[config.mk]
export PLATFORM = ihp-sg13g2
export DESIGN_NAME = tff_counter_ctrl
export DESIGN_NICKNAME = d
export VERILOG_FILES = /design/src/rtl/tff_counter_ctrl.sv
export SDC_FILE = /design/constraint.sdc
export NUM_CORES = 1
export LEC_CHECK = 0
export ABC_AREA = 0
export BUFFER_PORTS_ARGS = -buffer_cell sg13g2_buf_4
export CORE_AREA = 24 24 87 90
export CTS_BUF_LIST = sg13g2_buf_4 sg13g2_buf_8
export CTS_CLUSTER_SIZE = 8
export DETAILED_ROUTE_END_ITERATION = 8
export DIE_AREA = 0 0 111 114
export PLACE_DENSITY_LB_ADDON = 0.05
export RECOVER_POWER = 100
export SLEW_MARGIN = 5
export SYNTH_ARGS = -nofsm -noshare
export SYNTH_HDL_FRONTEND = slang
export SYNTH_SLANG_ARGS = --single-unit
export TNS_END_PERCENT = 50
[constraint.sdc]
create_clock -name clk -period 3.4 [get_ports clk]
set_clock_uncertainty 0.15 [all_clocks]
set_input_delay 0.34 -clock clk [delete_from_list [all_inputs] [get_ports clk]]
set_output_delay 0.34 -clock clk [all_outputs]
set_load 0.005 [all_outputs]
[src/rtl/tff_counter_ctrl.sv]
// Sequencing controller for a WIDTH-bit toggle flip-flop bank forming a modulo-MOD up/down counter.
// The bank only ever updates as count ^ t_vec; t_vec is derived from state, commands and count.
module tff_counter_ctrl #(
  parameter int WIDTH = 4,
  parameter int MOD   = 10
) (
  input  logic             clk,
  input  logic             rst,
  input  logic             start,
  input  logic             stop,
  input  logic             pause,
  input  logic             up,
  input  logic             wrap,
  input  logic             load,
  input  logic [WIDTH-1:0] load_val,
  output logic [WIDTH-1:0] count,
  output logic [WIDTH-1:0] t_vec,
  output logic             tc,
  output logic             busy,
  output logic             done
);

  typedef enum logic [1:0] {
    IDLE   = 2'd0,
    RUN    = 2'd1,
    PAUSED = 2'd2,
    DONE   = 2'd3
  } state_t;

  localparam logic [WIDTH:0]   MOD_EXT = (WIDTH + 1)'(MOD);
  localparam logic [WIDTH-1:0] TERM_UP = WIDTH'(MOD - 1);

  state_t           state_reg, state_next;
  logic [WIDTH-1:0] count_reg;
  logic             busy_reg, done_reg;
  logic [WIDTH-1:0] t_vec_next;
  logic [WIDTH-1:0] inc_t, dec_t;
  logic [WIDTH-1:0] restart_t;
  logic [WIDTH-1:0] load_clamped;
  logic             at_term, out_of_range;

  // Ripple toggle enables: a bit flips when all lower bits are 1 (up) or all 0 (down).
  for (genvar gi = 0; gi < WIDTH; gi++) begin : g_toggle
    if (gi == 0) begin : g_lsb
      assign inc_t[gi] = 1'b1;
      assign dec_t[gi] = 1'b1;
    end else begin : g_upper
      assign inc_t[gi] = &count_reg[gi-1:0];
      assign dec_t[gi] = ~|count_reg[gi-1:0];
    end
  end

  assign at_term      = up ? (count_reg == TERM_UP) : (count_reg == '0);
  assign out_of_range = ({1'b0, count_reg} >= MOD_EXT);
  assign restart_t    = count_reg ^ (up ? '0 : TERM_UP);
  assign load_clamped = ({1'b0, load_val} >= MOD_EXT) ? TERM_UP : load_val;

  always_comb begin
    t_vec_next = '0;
    state_next = state_reg;
    if (rst) begin
      state_next = IDLE;
    end else if (stop) begin
      state_next = IDLE;
    end else if (load) begin
      t_vec_next = count_reg ^ load_clamped;
      state_next = (state_reg == RUN || state_reg == PAUSED) ? RUN : IDLE;
    end else begin
      case (state_reg)
        IDLE: begin
          if (start) state_next = RUN;
        end
        RUN: begin
          if (pause) begin
            state_next = PAUSED;
          end else if (out_of_range) begin
            t_vec_next = count_reg;
          end else if (at_term) begin
            if (wrap) t_vec_next = restart_t;
            else      state_next = DONE;
          end else begin
            t_vec_next = up ? inc_t : dec_t;
          end
        end
        PAUSED: begin
          if (!pause) state_next = RUN;
        end
        DONE: begin
          if (start) begin
            state_next = RUN;
            t_vec_next = restart_t;
          end
        end
        default: state_next = IDLE;
      endcase
    end
  end

  always_ff @(posedge clk) begin
    if (rst) begin
      state_reg <= IDLE;
      count_reg <= '0;
      busy_reg  <= 1'b0;
      done_reg  <= 1'b0;
    end else begin
      state_reg <= state_next;
      count_reg <= count_reg ^ t_vec_next;
      busy_reg  <= (state_next == RUN) || (state_next == PAUSED);
      done_reg  <= (state_next == DONE);
    end
  end

  assign count = count_reg;
  assign t_vec = t_vec_next;
  assign tc    = (state_reg == RUN) && !pause && at_term;
  assign busy  = busy_reg;
  assign done  = done_reg;

endmodule

==> impl_metrics.json, run 1 <==
{
  "crit_type": "reg -> out",
  "finalCritPeriodShare": 0.557,
  "cts_tree": "done",
  "vias": 837,
  "drv_fanout": 0,
  "worstSetupStartpointType": "flip-flop",
  "grt_max_degree": 9,
  "drt-pass1-iter-count": 4,
  "cts_hold_buf": 0,
  "power_uw": 257,
  "clk_pin_slew_ns": 0.03,
  "antenna_found_initial": 0,
  "slew_headroom": 0.905,
  "fin_nets": 160,
  "yosys-top-cells-area": "dfrbpq_1, a21oi_1, xnor2_1, o21ai_1, a21o_1",
  "cap_violations": 0,
  "peakVddDrop_v": 0.000515,
  "wirelength_um": 3150,
  "fin_area_mm2": 0.00186,
  "core_area_mm2": 0.00380,
  "grt_overflow": 0,
  "worstPathRequired_ns": 2.91,
  "wl_per_cell_um": 21.6,
  "n_tap_cell": 0,
  "place_area_mm2": 0.00182,
  "finalCoreUtilization": 0.490,
  "die_x_um": 111,
  "clock-sinks": 8,
  "io_pins": 23,
  "ctsHtreeMaxLevel": 1,
  "drc": 0,
  "syn_inst": 113,
  "antenna_cells": 0,
  "die-area_mm2": 0.0127,
  "syn_avg_cell_area_um2": 13.3,
  "cellLeakagePower_nw": 124,
  "busiest_layer": "Metal2",
  "fillerInstances": 255,
  "cts_setup_buffers": 0,
  "place_congestion": 0.489,
  "setup_viol_count_final": 0,
  "period_needed_ns": 1.89,
  "synthTopCellsByCount": "a21oi_1, nor2_1, o21ai_1",
  "netlist_area_mm2": 0.00150,
  "yosys_warnings": 1,
  "cts_root_buf": "buf_4",
  "numCtsBuffers": 3,
  "seq_area_frac_synth": 0.261,
  "finalHoldViolCount": 0,
  "path_max_fanout": 8,
  "hold_path_class": "in -> reg",
  "first_iter_violations": 53,
  "fin_tns_setup_ns": 0,
  "end_kind": "output pin",
  "row_count": 16,
  "rsz0062_at_grt": "false",
  "vias_per_cell": 5.73,
  "dpl.hpwl_um": 2610,
  "insertion_delay_ns": 0.16,
  "netlist.top_cell.by_area": "dfrbpq_1",
  "initial_core_util": 0.396,
  "syn2layout_area_growth_pct": 23.9,
  "ant_nets": 0,
  "yosys_most_used_dff": "dfrbpq_1",
  "clock_path_buffers": 2,
  "synth.top_cell.area_share": 0.261,
  "use_metal2": 0.0810,
  "worst_ep_arrival_time_ns": 1.40,
  "max_freq_mhz": 528,
  "ys_types": 30,
  "grt_util_all_layers": 0.0357,
  "largest_reg_flops": 4,
  "drive_gt1_frac": 0.110,
  "slew_violations": 0,
  "port_buffers": 22,
  "worst_pin_slew_ns": 0.238,
  "metal3_usage": 0.0637,
  "metal4_usage": 0,
  "status": "completed",
  "grt_pass1_vias": 877,
  "ys_ff_latch": 8,
  "grt_pass1_wl_um": 5060,
  "yosysMostFrequentCell": "a21oi_1",
  "cts_resized": 0,
  "die_h_um": 114,
  "power_density_mw_per_mm2": 138
}
[critical path, stage by stage, from the launching register on]
cell and delay [ns]:
dfrbpq_1 0.19, buf_1 0.16, buf_1 0.20, xor2_1 0.15, a22oi_1 0.07, o21ai_1 0.15
a21oi_1 0.06, nor2_1 0.06, dlygate4sd2_1 0.20
[report_power, final]
part | total [mW] | internal [mW] | switching [mW]
registers | 0.137 | 0.135 | 0.00228
logic | 0.0675 | 0.0335 | 0.0340
clock network | 0.0522 | 0.0322 | 0.0199
total | 0.257 | 0.201 | 0.0562
[placed cells by master (no fill, tap or decap), drive strengths merged, types with 6 or more instances in the layout]
cell type / netlist / layout
a21oi: 10 / 10
o21ai: 9 / 9
xnor2: 6 / 6
tiehi: 1 / 8
a21o: 6 / 6
nor2b: 8 / 8
nor2: 9 / 9
buf: 7 / 22
dfrbpq: 8 / 8
dlygate4sd2: 0 / 11
[worst paths after layout]
path | startpoint | endpoint | slack, ns | cells past startpoint
max | count[3] | t_vec[2] | 1.51 | 8
min | load | state_reg[1] | 0.19 | 2
max reg2reg | count[3] | count[0] | 1.97 | 6
min reg2reg | state_reg[0] | state_reg[0] | 0.26 | 2
[logic make-up after synthesis]
| kind of cell | Yosys count | share of synthesized area |
|---|---|---|
| muxes | 2 | 0.0241 |
| other | 1 | 0.00483 |
| and+or+nand+nor | 53 | 0.340 |
| DFF | 8 | 0.261 |
| AOI/OAI and AO/OA | 31 | 0.213 |
| xor gates and xnor gates | 7 | 0.0676 |
| buffers and inverters | 11 | 0.0893 |
[routing by layer]
| metal | share of wire | wire length [µm] |
|---|---|---|
| Metal5 | 0 | 0 |
| Metal4 | 0.0086 | 27 |
| Metal3 | 0.50 | 1590 |
| Metal2 | 0.49 | 1530 |
[stage by stage]
step / instances / hold WS [ns] / setup slack (ns)
after floorplan: 120 / 0.235 / 2.06
after global placement: 143 / 0.256 / 1.75
after detailed placement: 143 / 0.267 / 1.74
after CTS: 146 / 0.187 / 1.58
after global routing: 146 / 0.193 / 1.35
final: 146 / 0.189 / 1.51
[cell type report]
type	instances	area (µm²)	share of cell area
timing repair buffer	30	377	0.203
sequential	8	392	0.210
tie	8	58.1	0.0312
clock buffer	3	43.5	0.0234
multi-input combinational	93	971	0.521
inverter	4	21.8	0.0117
Power figures use the tool's default switching activity.
==> run 2: changes to the inputs <==
==> constraint.sdc (replaced) <==
create_clock -name clk -period 1.7 [get_ports clk]
set_clock_uncertainty 0.15 [all_clocks]
set_input_delay 0.17 -clock clk [delete_from_list [all_inputs] [get_ports clk]]
set_output_delay 0.17 -clock clk [all_outputs]
set_load 0.005 [all_outputs]
==> run 2 against run 1 <==
Effect of this change: core utilization did not move; combinational power rose by 97%; critical path type unchanged; die area is the same.
==> impl_metrics.json, run 2 (synthesis gave the netlist of run 1 again) <==
{
  "status": "completed",
  "die_h_um": 114,
  "die-area_mm2": 0.0127,
  "reg2regPathDepth": 6,
  "first_iter_violations": 57,
  "grt_pass1_wl_um": 5180,
  "cts_resized": 0,
  "cpMostUsedCell": "buf_1",
  "vias_per_cell": 5.85,
  "end_kind": "output pin",
  "critPathLaunch": "count[3]",
  "die_x_um": 111,
  "clock_path_buffers": 2,
  "grt_overflow": 0,
  "grt_util_all_layers": 0.0363,
  "path_cells": "buf_1 -> buf_1 -> xnor2_1 -> a21oi_1 -> o21ai_1 -> nor2b_1 -> buf_4",
  "power_density_mw_per_mm2": 276,
  "setup_viol_count_final": 0,
  "worst_pin_slew_ns": 0.208,
  "fillerInstances": 240,
  "finalCritPeriodShare": 0.930,
  "drt-pass1-iter-count": 3,
  "finalHoldViolCount": 0,
  "slew_violations": 0,
  "crit_type": "reg -> out",
  "dpl.hpwl_um": 2670,
  "cap_violations": 0,
  "max_freq_mhz": 632,
  "grt_pass1_vias": 898,
  "worstPathRequired_ns": 1.38,
  "syn2layout_area_growth_pct": 23.9,
  "place_congestion": 0.493,
  "worstReg2RegEnd": "count[1]",
  "drive_gt1_frac": 0.130,
  "cellLeakagePower_nw": 128,
  "ctsHtreeMaxLevel": 1,
  "finalNonFillerCells": 146,
  "post-place-cells": 143,
  "slowest_delay_ns": 0.20,
  "ant_nets": 0,
  "n_tap_cell": 0,
  "insertion_delay_ns": 0.16,
  "worst_ep_arrival_time_ns": 1.26,
  "antenna_cells": 0,
  "clock-sinks": 8,
  "io_pins": 23,
  "port_buffers": 22,
  "initial_core_util": 0.396,
  "wl_per_cell_um": 21.7,
  "cts_setup_buffers": 0,
  "path_max_fanout": 8,
  "r2r-start": "count[3]",
  "cts_root_buf": "buf_4",
  "vias": 854,
  "final_common_cell": "buf_4",
  "fin_tns_setup_ns": 0,
  "cts_hold_buf": 0,
  "antenna_found_initial": 0,
  "rsz0062_at_grt": "false",
  "hold_path_class": "in -> reg",
  "row_count": 16,
  "peakVddDrop_v": 0.000805,
  "clk_pin_slew_ns": 0.03,
  "reg2reg_slack_ns": 0.34,
  "crit_path_end": "t_vec[3]",
  "drc": 0,
  "crit_slowest_cell": "buf_1",
  "grt_max_degree": 9,
  "drv_fanout": 0,
  "worstSetupStartpointType": "flip-flop",
  "period_needed_ns": 1.58,
  "slew_headroom": 0.917,
  "wirelength_um": 3170,
  "mostFrequentLayoutCells": "buf_4, a21oi_1, nor2_1, o21ai_1",
  "cts_tree": "done",
  "core_area_mm2": 0.00380,
  "fin_nets": 160,
  "largest_reg_flops": 4,
  "numCtsBuffers": 3
}
[run 2: changes by cell type in the layout (fill, tap and decap cells not counted), sizes merged]
cell / delta
dlygate4sd2: -4
dlygate4sd1: +1
buf: +3
[run 2: power breakdown]
part / switching, mW / internal, mW
sequential: 0.00713 / 0.270
clock: 0.0392 / 0.0644
combinational: 0.0660 / 0.0673
total: 0.112 / 0.401
[run 2: metrics by stage]
stage | util | power [mW] | hold WS, ns | area, µm² | setup WS [ns]
floorplan | - | 0.367 | 0.0727 | 1550 | 0.415
global placement | 0.479 | 0.414 | 0.187 | 1820 | 0.336
detailed placement | 0.479 | 0.416 | 0.189 | 1820 | 0.291
CTS | 0.490 | 0.522 | 0.0179 | 1860 | 0.105
global route | 0.490 | 0.542 | 0.0173 | 1860 | 0.0172
finish | 0.490 | 0.514 | 0.0208 | 1860 | 0.119
[run 2: metal layers]
metal | wire, µm | vias to the layer above | global-route usage
Metal5 | 0 | - | 0
Metal4 | 4 | 0 | 0
Metal3 | 1670 | 4 | 0.0679
Metal2 | 1500 | 386 | 0.0783
Metal1 | - | 464 | -
[run 2: layout make-up]
class / instances / area [µm²] / area share
tie cells: 8 / 58.1 / 0.0312
repair buffers: 30 / 377 / 0.203
multi-input cells: 93 / 971 / 0.521
inverters: 4 / 21.8 / 0.0117
flip-flops and latches: 8 / 392 / 0.210
clock buffers: 3 / 43.5 / 0.0234
[run 2: critical path, delay by kind of cell, from the launching register on]
kind	cells	cell delay [ns]
AOI/OAI and AO/OA	2	0.19
xor gates and xnor gates	1	0.13
buffers and inverters	3	0.46
DFF	1	0.19
and+or+nand+nor	1	0.13
[run 2: worst min path at each step]
stage	from	endpoint	slack, ns	cells after the start
after floorplan	rst	count[1]	0.07	1
after global placement	load	state_reg[1]	0.19	2
after detailed placement	load	state_reg[1]	0.19	2
after CTS	load	state_reg[1]	0.02	2
after global routing	load	state_reg[1]	0.02	2
final	load	state_reg[1]	0.02	2
==> run 3: changes to the inputs <==
--- a/config.mk
+++ b/config.mk
@@ -9,11 +9,13 @@
 export BUFFER_PORTS_ARGS = -buffer_cell sg13g2_buf_4
 export CORE_AREA = 24 24 87 90
 export CTS_BUF_LIST = sg13g2_buf_4 sg13g2_buf_8
+export CTS_CLUSTER_DIAMETER = 60
 export CTS_CLUSTER_SIZE = 8
 export DETAILED_ROUTE_END_ITERATION = 8
 export DIE_AREA = 0 0 111 114
 export PLACE_DENSITY_LB_ADDON = 0.05
 export RECOVER_POWER = 100
+export SETUP_SLACK_MARGIN = 0.2
 export SLEW_MARGIN = 5
 export SYNTH_ARGS = -nofsm -noshare
 export SYNTH_HDL_FRONTEND = slang
==> run 3 against run 2 <==
Effect of this change: die area unchanged; fmax is 5.6% higher; via count grew 0.70%; power up 1.7%; critical endpoint is now t_vec[0]; largest power group unchanged.
==> impl_metrics.json, run 3 (synthesis gave the netlist of run 1 again) <==
{
  "core_area_mm2": 0.00380,
  "setup_viol_count_final": 0,
  "fin_nets": 163,
  "dpl.hpwl_um": 2670,
  "p_int_uw": 408,
  "antenna_cells": 0,
  "grt_overflow": 0,
  "highest_layer": "Metal4",
  "wl_metal3_um": 1690,
  "cellLeakagePower_nw": 124,
  "switchingPower_uw": 114,
  "routed-wl-metal4_um": 11,
  "drv_fanout": 0,
  "grt_max_degree": 9,
  "rsz0062_at_grt": "true",
  "vias": 860,
  "wirelength_um": 3200,
  "drc": 0,
  "vias_per_cell": 5.77,
  "clk_pin_slew_ns": 0.03,
  "grt_pass1_vias": 915,
  "ctsHtreeMaxLevel": 1,
  "port_buffers": 22,
  "largest_reg_flops": 4,
  "path_max_fanout": 7,
  "status": "completed",
  "place_area_mm2": 0.00182,
  "worst_pin_slew_ns": 0.198,
  "p_sw_frac": 0.219,
  "drive_gt1_frac": 0.195,
  "slew_headroom": 0.921,
  "finalCoreUtilization": 0.506,
  "row_count": 16,
  "n_tap_cell": 0,
  "slew_violations": 0,
  "syn2layout_area_growth_pct": 27.9,
  "clock-sinks": 8,
  "power_density_mw_per_mm2": 272,
  "mostFrequentLayoutCells": "buf_4, o21ai_1, a21oi_1",
  "cts_root_buf": "buf_4",
  "first_iter_violations": 53,
  "max_freq_mhz": 668,
  "fin_area_mm2": 0.00192,
  "io_pins": 23,
  "clock_path_buffers": 2,
  "final_common_cell": "buf_4",
  "antenna_found_initial": 0,
  "place_congestion": 0.493,
  "wl_metal2_um": 1490,
  "worstSetupStartpointType": "flip-flop",
  "peakVddDrop_v": 0.000791,
  "comb_power_share": 0.270,
  "finalCritPeriodShare": 0.881,
  "insertion_delay_ns": 0.16,
  "die-area_mm2": 0.0127,
  "wl_per_cell_um": 21.5,
  "cts_tree": "done",
  "finalHoldViolCount": 0,
  "initial_core_util": 0.396,
  "period_needed_ns": 1.50,
  "grt_pass1_wl_um": 5220,
  "cts_hold_buf": 0,
  "clockPowerShare": 0.198,
  "post-place-cells": 143,
  "p_seq_frac": 0.532,
  "worst_ep_arrival_time_ns": 1.18,
  "timing.hold.ws_ns": 0.0193,
  "numCtsBuffers": 3,
  "end_kind": "output pin",
  "die_h_um": 114,
  "drt-pass1-iter-count": 3,
  "ant_nets": 0,
  "worstPathRequired_ns": 1.38,
  "finalNonFillerCells": 149,
  "die_x_um": 111,
  "cap_violations": 0,
  "crit_type": "reg -> out",
  "fin_tns_setup_ns": 0,
  "grt_util_all_layers": 0.0366,
  "hold_path_class": "in -> reg"
}
run 3: cell type report:
cell class / instances / area [µm²]
fillers: 245 / 1880
flip-flops and latches: 8 / 394
inverters: 4 / 21.8
clock buffers: 3 / 43.5
multi-input cells: 93 / 985
repair buffers: 33 / 421
tie cells: 8 / 58.1
run 3: power groups by stage:
stage	logic, mW	registers (mW)	clock network [mW]
floorplan	0.0882	0.279	0
global placement	0.135	0.280	0
detailed placement	0.136	0.280	0
CTS	0.140	0.278	0.107
global route	0.158	0.279	0.114
finish	0.141	0.278	0.103
run 3: critical path, cell delays in order, from the launching register on:
cell and delay, ns:
dfrbpq_1 0.18, buf_1 0.13, nand3_1 0.09, a21oi_1 0.10
or3_1 0.17, a221oi_1 0.20, buf_4 0.15
run 3: repair_timing:
action                                  in CTS  in global routing
resized for setup                            4                 13
setup buffers                                2                  1
endpoints found under the setup margin       4                  6
pin swaps                                    2                  1
run 3: layer usage:
metal	global-route usage	up-vias
Metal1	-	471
Metal5	0	-
Metal3	0.0682	4
Metal2	0.0791	385
Metal4	0	0
run 3: stage by stage:
stage	power, mW	worst slack, ns
global route	0.551	0.0892
CTS	0.525	0.191
floorplan	0.367	0.415
detailed placement	0.416	0.291
finish	0.523	0.202
global placement	0.414	0.336
run 3: worst paths after layout:
kind,endpoint,slack [ns],depth (start not counted),from
max,t_vec[0],0.20,6,count[3]
min,state_reg[1],0.02,2,load
max reg2reg,count[0],0.23,8,count[3]
min reg2reg,state_reg[0],0.24,2,state_reg[0]
